**config.mk**
```make
export PLATFORM = ihp-sg13g2
export DESIGN_NAME = uart_rx
export DESIGN_NICKNAME = d
export VERILOG_FILES = /design/src/rtl/uart_pkg.sv /design/src/rtl/rx_fifo.sv /design/src/rtl/uart_rx.sv
export SDC_FILE = /design/constraint.sdc
export NUM_CORES = 1
export LEC_CHECK = 0
export ABC_AREA = 1
export BUFFER_PORTS_ARGS = -buffer_cell sg13g2_buf_2
export CORE_UTILIZATION = 30
export DETAILED_ROUTE_END_ITERATION = 10
export PLACE_DENSITY_LB_ADDON = 0.2
export RECOVER_POWER = 25
export SYNTH_ARGS = -nofsm -noshare
export SYNTH_HDL_FRONTEND = slang
export SYNTH_SLANG_ARGS = --single-unit
```
**constraint.sdc**
```tcl
create_clock -name CLK -period 3.87 [get_ports CLK]
set_clock_uncertainty 0.05 [all_clocks]
set_input_delay 0.774 -clock CLK [delete_from_list [all_inputs] [get_ports CLK]]
set_output_delay 0.774 -clock CLK [all_outputs]
set_load 0.01 [all_outputs]
```
**src/rtl/uart_pkg.sv**
```systemverilog
// uart_pkg: shared types and constants for the UART receiver.
// Holds the FSM encoding, data width and bit-period derivation.
package uart_pkg;

    localparam int DATA_BITS        = 8;
    localparam int MIN_CLKS_PER_BIT = 4;

    typedef enum logic [1:0] {
        ST_IDLE,
        ST_START,
        ST_DATA,
        ST_STOP
    } rx_state_t;

    // Clock cycles per serial bit, truncated, never below the
    // minimum needed for a meaningful mid-bit sample point.
    function automatic int clks_per_bit(
        input int clk_hz,
        input int baud
    );
        int c;
        c = clk_hz / baud;
        return (c < MIN_CLKS_PER_BIT) ? MIN_CLKS_PER_BIT : c;
    endfunction

endpackage

```
**src/rtl/rx_fifo.sv**
```systemverilog
// rx_fifo: small synchronous FIFO for received bytes.
// Ports: clk, rst_n (async, active-low), push/din, pop, full,
// empty, head (combinational read of oldest entry, 0 when empty).
module rx_fifo #(
    parameter int WIDTH = 8,
    parameter int DEPTH = 4
) (
    input  logic             clk,
    input  logic             rst_n,
    input  logic             push,
    input  logic [WIDTH-1:0] din,
    input  logic             pop,
    output logic             full,
    output logic             empty,
    output logic [WIDTH-1:0] head
);

    localparam int AW = $clog2(DEPTH);

    logic [WIDTH-1:0] mem [DEPTH];
    logic [AW:0]      wr_ptr;
    logic [AW:0]      rd_ptr;
    logic             do_push;
    logic             do_pop;

    // Extra pointer MSB tells a full ring from an empty one.
    assign empty = (wr_ptr == rd_ptr);
    assign full  = (wr_ptr[AW] != rd_ptr[AW]) &&
                   (wr_ptr[AW-1:0] == rd_ptr[AW-1:0]);

    // A pop on the same edge frees the slot a full push needs.
    assign do_pop  = pop && !empty;
    assign do_push = push && (!full || do_pop);

    assign head = empty ? '0 : mem[rd_ptr[AW-1:0]];

    always_ff @(posedge clk) begin
        if (do_push) begin
            mem[wr_ptr[AW-1:0]] <= din;
        end
    end

    always_ff @(posedge clk or negedge rst_n) begin
        if (!rst_n) begin
            wr_ptr <= '0;
            rd_ptr <= '0;
        end else begin
            if (do_push) begin
                wr_ptr <= wr_ptr + 1'b1;
            end
            if (do_pop) begin
                rd_ptr <= rd_ptr + 1'b1;
            end
        end
    end

endmodule

```
**src/rtl/uart_rx.sv**
```systemverilog
// uart_rx: 8N1 UART receiver with byte FIFO and sticky error flags.
// Ports: CLK, RESET (async, active-low), RXD serial in, RD pop
// strobe, DATA/VALID FIFO head, FRAME_ERR/OVERRUN sticky flags,
// ERR_CLR one-cycle flag clear.
module uart_rx
    import uart_pkg::*;
#(
    parameter int CLK_FREQ_HZ = 50000000,
    parameter int BAUD_RATE   = 115200,
    parameter int FIFO_DEPTH  = 4
) (
    input  logic                 CLK,
    input  logic                 RESET,
    input  logic                 RXD,
    input  logic                 RD,
    output logic [DATA_BITS-1:0] DATA,
    output logic                 VALID,
    output logic                 FRAME_ERR,
    output logic                 OVERRUN,
    input  logic                 ERR_CLR
);

    localparam int CPB = clks_per_bit(CLK_FREQ_HZ, BAUD_RATE);
    localparam int CW  = $clog2(CPB + 1);
    localparam int BW  = $clog2(DATA_BITS);

    // The counter expires on the cycle it reads zero, so loads
    // are one less than the wanted interval.
    localparam logic [CW-1:0] HALF_LOAD = CW'(CPB / 2 - 1);
    localparam logic [CW-1:0] FULL_LOAD = CW'(CPB - 1);
    localparam logic [BW-1:0] LAST_BIT  = BW'(DATA_BITS - 1);

    logic                 rx_meta;
    logic                 rx_s;
    rx_state_t            state;
    logic [CW-1:0]        baud_cnt;
    logic [BW-1:0]        bit_cnt;
    logic [DATA_BITS-1:0] shreg;
    logic                 armed;
    logic                 tick;
    logic                 stop_ok;
    logic                 stop_bad;
    logic                 fifo_full;
    logic                 fifo_empty;
    logic                 overflow;

    always_ff @(posedge CLK or negedge RESET) begin
        if (!RESET) begin
            rx_meta <= 1'b1;
            rx_s    <= 1'b1;
        end else begin
            rx_meta <= RXD;
            rx_s    <= rx_meta;
        end
    end

    assign tick     = (baud_cnt == '0);
    assign stop_ok  = (state == ST_STOP) && tick && rx_s;
    assign stop_bad = (state == ST_STOP) && tick && !rx_s;

    // A pop on the same edge makes room, so only RD-less
    // pushes into a full FIFO are lost.
    assign overflow = stop_ok && fifo_full && !RD;

    // armed: line has been seen high since reset or since a
    // low stop bit, so a held-low break cannot restart a frame.
    always_ff @(posedge CLK or negedge RESET) begin
        if (!RESET) begin
            state     <= ST_IDLE;
            baud_cnt  <= '0;
            bit_cnt   <= '0;
            shreg     <= '0;
            armed     <= 1'b0;
            FRAME_ERR <= 1'b0;
            OVERRUN   <= 1'b0;
        end else begin
            unique case (state)
                ST_IDLE: begin
                    if (rx_s) begin
                        armed <= 1'b1;
                    end else if (armed) begin
                        state    <= ST_START;
                        bit_cnt  <= '0;
                        baud_cnt <= HALF_LOAD;
                    end
                end
                ST_START: begin
                    if (tick) begin
                        if (!rx_s) begin
                            state    <= ST_DATA;
                            baud_cnt <= FULL_LOAD;
                        end else begin
                            state <= ST_IDLE;
                        end
                    end else begin
                        baud_cnt <= baud_cnt - 1'b1;
                    end
                end
                ST_DATA: begin
                    if (tick) begin
                        shreg    <= {rx_s, shreg[DATA_BITS-1:1]};
                        bit_cnt  <= bit_cnt + 1'b1;
                        baud_cnt <= FULL_LOAD;
                        if (bit_cnt == LAST_BIT) begin
                            state <= ST_STOP;
                        end
                    end else begin
                        baud_cnt <= baud_cnt - 1'b1;
                    end
                end
                ST_STOP: begin
                    if (tick) begin
                        state <= ST_IDLE;
                        if (!rx_s) begin
                            armed <= 1'b0;
                        end
                    end else begin
                        baud_cnt <= baud_cnt - 1'b1;
                    end
                end
                default: begin
                    state <= ST_IDLE;
                end
            endcase

            // A new error event outranks a coincident clear.
            if (stop_bad) begin
                FRAME_ERR <= 1'b1;
            end else if (ERR_CLR) begin
                FRAME_ERR <= 1'b0;
            end

            if (overflow) begin
                OVERRUN <= 1'b1;
            end else if (ERR_CLR) begin
                OVERRUN <= 1'b0;
            end
        end
    end

    rx_fifo #(
        .WIDTH (DATA_BITS),
        .DEPTH (FIFO_DEPTH)
    ) u_fifo (
        .clk   (CLK),
        .rst_n (RESET),
        .push  (stop_ok),
        .din   (shreg),
        .pop   (RD),
        .full  (fifo_full),
        .empty (fifo_empty),
        .head  (DATA)
    );

    assign VALID = !fifo_empty;

endmodule

```
==> results by stage <==
Status:
- The run finished, with violations left.
- The final reports fail on fanout limit.

Global routing:
- The total congestion overflow is 0.
- The via count of the first global-routing pass is 2611.
- The wire length of the first global-routing pass is 15800 microns.
- Entering global routing, the biggest net connects 17 pins.
- The total global routing track utilization is 0.04559.
- The initial antenna violation count is 0.

Logic synthesis:
- After synthesis, the cell types taking the most area are dfrbpq_1 55%, nand2_1 11%, nand3_1 6.2%.
- The post-synthesis cell type count is 25.
- In the synthesized netlist, the number of instances is 368.
- The total number of yosys warnings is 1.
- The average cell area after synthesis is 15.86 sq um.
- Summing every instance area after synthesis gives 5837 sq um.
- The share of Yosys cell area claimed by the top area cell type is 0.5455.
- The largest total area in the synthesized netlist belongs to dfrbpq_1.
- The share of the Yosys chip area taken by registers is 0.5455.
- Counting flops and latches in the post-synthesis netlist gives 65.
- In the synthesized netlist the dominant register cell turns out to be dfrbpq_1.

Detailed routing:
- The average vias per placed instance is 5.571.
- In the routed design, unresolved DRC markers number 0.
- For this block, the routed nets add up to 9625 microns of wire.
- After the first detailed-routing iteration, the DRC count stood at 82.
- In this run the remaining antenna-violating nets after routing total 0.
- The total Metal3 wirelength after detailed routing is 4358 microns.
- After detailed routing, the Metal4 layer carries 110 microns of wire.
- For this block, wires on Metal2 add up to 5157 microns.
- The overall via count from detail_route is 2518.
- The number of search-and-repair iterations in the first detailed-routing pass is 4.
- The mean routed wirelength per cell is 21.29 microns.

STA:
- The number of hold violations in the final report was 0.
- Setup repair after global routing left no endpoint under its margin.
- The post-route minimum period is 2283 ps.
- The final critical-path share of the clock period is 0.5899.
- The final-report setup violation count is 0.
- After layout, the worst setup slack is 1587 ps.
- For the pin with the worst max-slew slack, the measured transition is 538.9 ps.
- The max-fanout violation count is 1.
- The highest achievable clock rate is 438.0 MHz.
- The number of pins with negative max-slew slack in the final report is 0.
- Measured against its own limit, the worst slew margin works out to 0.7851.
- The setup TNS is 0 ps.

Critical path:
- The required time of the worst setup path is 3050 ps.
- The startpoint kind of the worst setup timing path is a flip-flop.
- The worst setup path category is reg2out.
- STA classifies the critical path endpoint as a primary output.
- The arrival time of the worst setup path is 1460 ps.
- The largest fanout on the critical path is 8.

Clock tree:
- Clock-pin slew was measured on the worst setup and hold paths at 30 ps.
- In this run the post-CTS setup repair buffer count came out at 0.
- The total clock sinks is 65.
- The maximum number of buffers from clock root to sink is 2.
- The number of hold buffers added after CTS was 0.
- CTS placed an instance of buf_8 at the clock tree root.
- The clock latency on the worst-skew pair is 300 ps.
- The number of gates resized after cts is 0.
- In this run the number of H-tree levels came out at 4.
- The clock tree from TritonCTS is done.
- The TritonCTS buffer count is 17.

Worst hold path:
- The min-delay analysis places its worst path in the category reg2reg.

Floorplan:
- Measured along the x axis, the die boundary spans 174.5 microns.
- The top-level port count is 16.
- The total die area is 30450 sq um.
- Tap insertion was completed with 0 tapcells.
- The initial cell density of the core is 0.3081.
- The area inside the core boundary is 18940 sq um.
- The row count is 36.
- The die is 174.5 microns tall.

Run:
- The max capacitance violation total is 0.

Cells and area:
- The diode insertion count for antenna repair is 0.
- The post-route cell area is 6969 sq um.
- Leaving out fill and tap cells, the most frequent cell in the layout is nand2_1.
- The final layout net count is 444.
- The layout has 1229 filler cells.
- The library cells used most frequently in the layout, excluding fill and tap cells, are 86 x nand2_1, 65 x dfrbpq_1, 51 x inv_1.
- The fraction of layout cells with a size suffix above 1 is 0.09956.
- The area added between synthesis and finish is 19.40%.

Placement:
- The setup slack after placement is 1781 ps.
- Input and output buffers added on the ports amount to 15.
- The placed cell area is 6140 sq um.
- The final HPWL from detailed placement is 7146 microns.
- The placer's final routability congestion estimate is 0.4456.

Power:
- VDD sags by at most 5.358 mV.
- For this design the static power due to leakage is 780.5 nW.
- The design draws 2.200 mW.
- The total power per unit cell area is 315.7 nW/um^2.
[through the flow]
stage                     utilization  hold slack, ps  instances
final                          0.3679           141.8        452
after global placement         0.3241           135.0        420
after floorplan                     -           133.6        399
after detailed placement       0.3241           134.8        420
after global routing           0.3679           146.0        452
after CTS                      0.3680           142.5        452
[synth_stat cells, types with 2 or more instances]
cell type   n
nor2b_1     2
o21ai_1    28
nor2_1     30
buf_8       3
nand2_2     9
xor2_1      2
nor2_2      2
buf_1       3
a21oi_1    19
buf_4       7
nor3_2      2
nor3_1      4
xnor2_1    13
nand4_1     2
and2_1      2
nand3_1    40
a221oi_1    8
inv_1      36
dfrbpq_1   65
nand2_1    86
[where the power goes]
group / total (mW) / internal, mW / switching, mW
Sequential: 1.03 / 0.986 / 0.0398
Combinational: 0.293 / 0.109 / 0.184
Clock: 0.881 / 0.629 / 0.251
[routing by layer]
metal   GRT usage  part of all wire  up-vias
Metal1          -                 -     1377
Metal3    0.07480              0.45       19
Metal5          0                 0        -
Metal2     0.1115              0.54     1122
Metal4          0             0.011        0
[state kept, by name, indices dropped and copies added, names as in the netlist, 2 cells and up]
register and cells:
shreg 8, bit_cnt 3, state 2, u_fifo.mem 32, u_fifo.rd_ptr 3, baud_cnt 9, u_fifo.wr_ptr 3
[final timing paths]
| kind | end | slack [ps] | start | cells after the start |
|---|---|---|---|---|
| max | DATA[5] | 1590 | u_fifo.rd_ptr[0]$_DFFE_PN0P_ | 7 |
| min | rx_s$_DFF_PN1_ | 140 | rx_meta$_DFF_PN1_ | 0 |
| max reg2reg | u_fifo.mem[2][2]$_DFFE_PP_ | 1860 | baud_cnt[0]$_DFFE_PN0P_ | 8 |
| min reg2reg | rx_s$_DFF_PN1_ | 140 | rx_meta$_DFF_PN1_ | 0 |
| max in group asynchronous | u_fifo.wr_ptr[1]$_DFFE_PN0P_ | 2500 | RESET | 3 |
| min in group asynchronous | baud_cnt[1]$_DFFE_PN0P_ | 710 | RESET | 1 |
[worst max-delay path: stages, from the launching register on]
cell	delay, ps
dfrbpq_1	280
buf_1	200
buf_1	200
o21ai_1	110
a21oi_1	110
a221oi_1	70
nor2_1	90
buf_2	100
[kinds of logic after synthesis]
group           synth area share
simple gates              0.2502
mux                     0.003108
other cells             0.001243
buf+inv                  0.06963
compound gates           0.09294
flops                     0.5455
xor+xnor                 0.03730
[final cells by class]
type,instances,area (sq um),share of cell area
inverter,37,203.2,0.02916
tie,32,232.2,0.03332
clock buffer,17,749.3,0.1075
multi-input combinational,251,2239,0.3213
timing repair buffer,35,279.4,0.04009
clock inverter,15,81.65,0.01172
sequential,65,3184,0.4569
(Power assumes the default switching activity.)
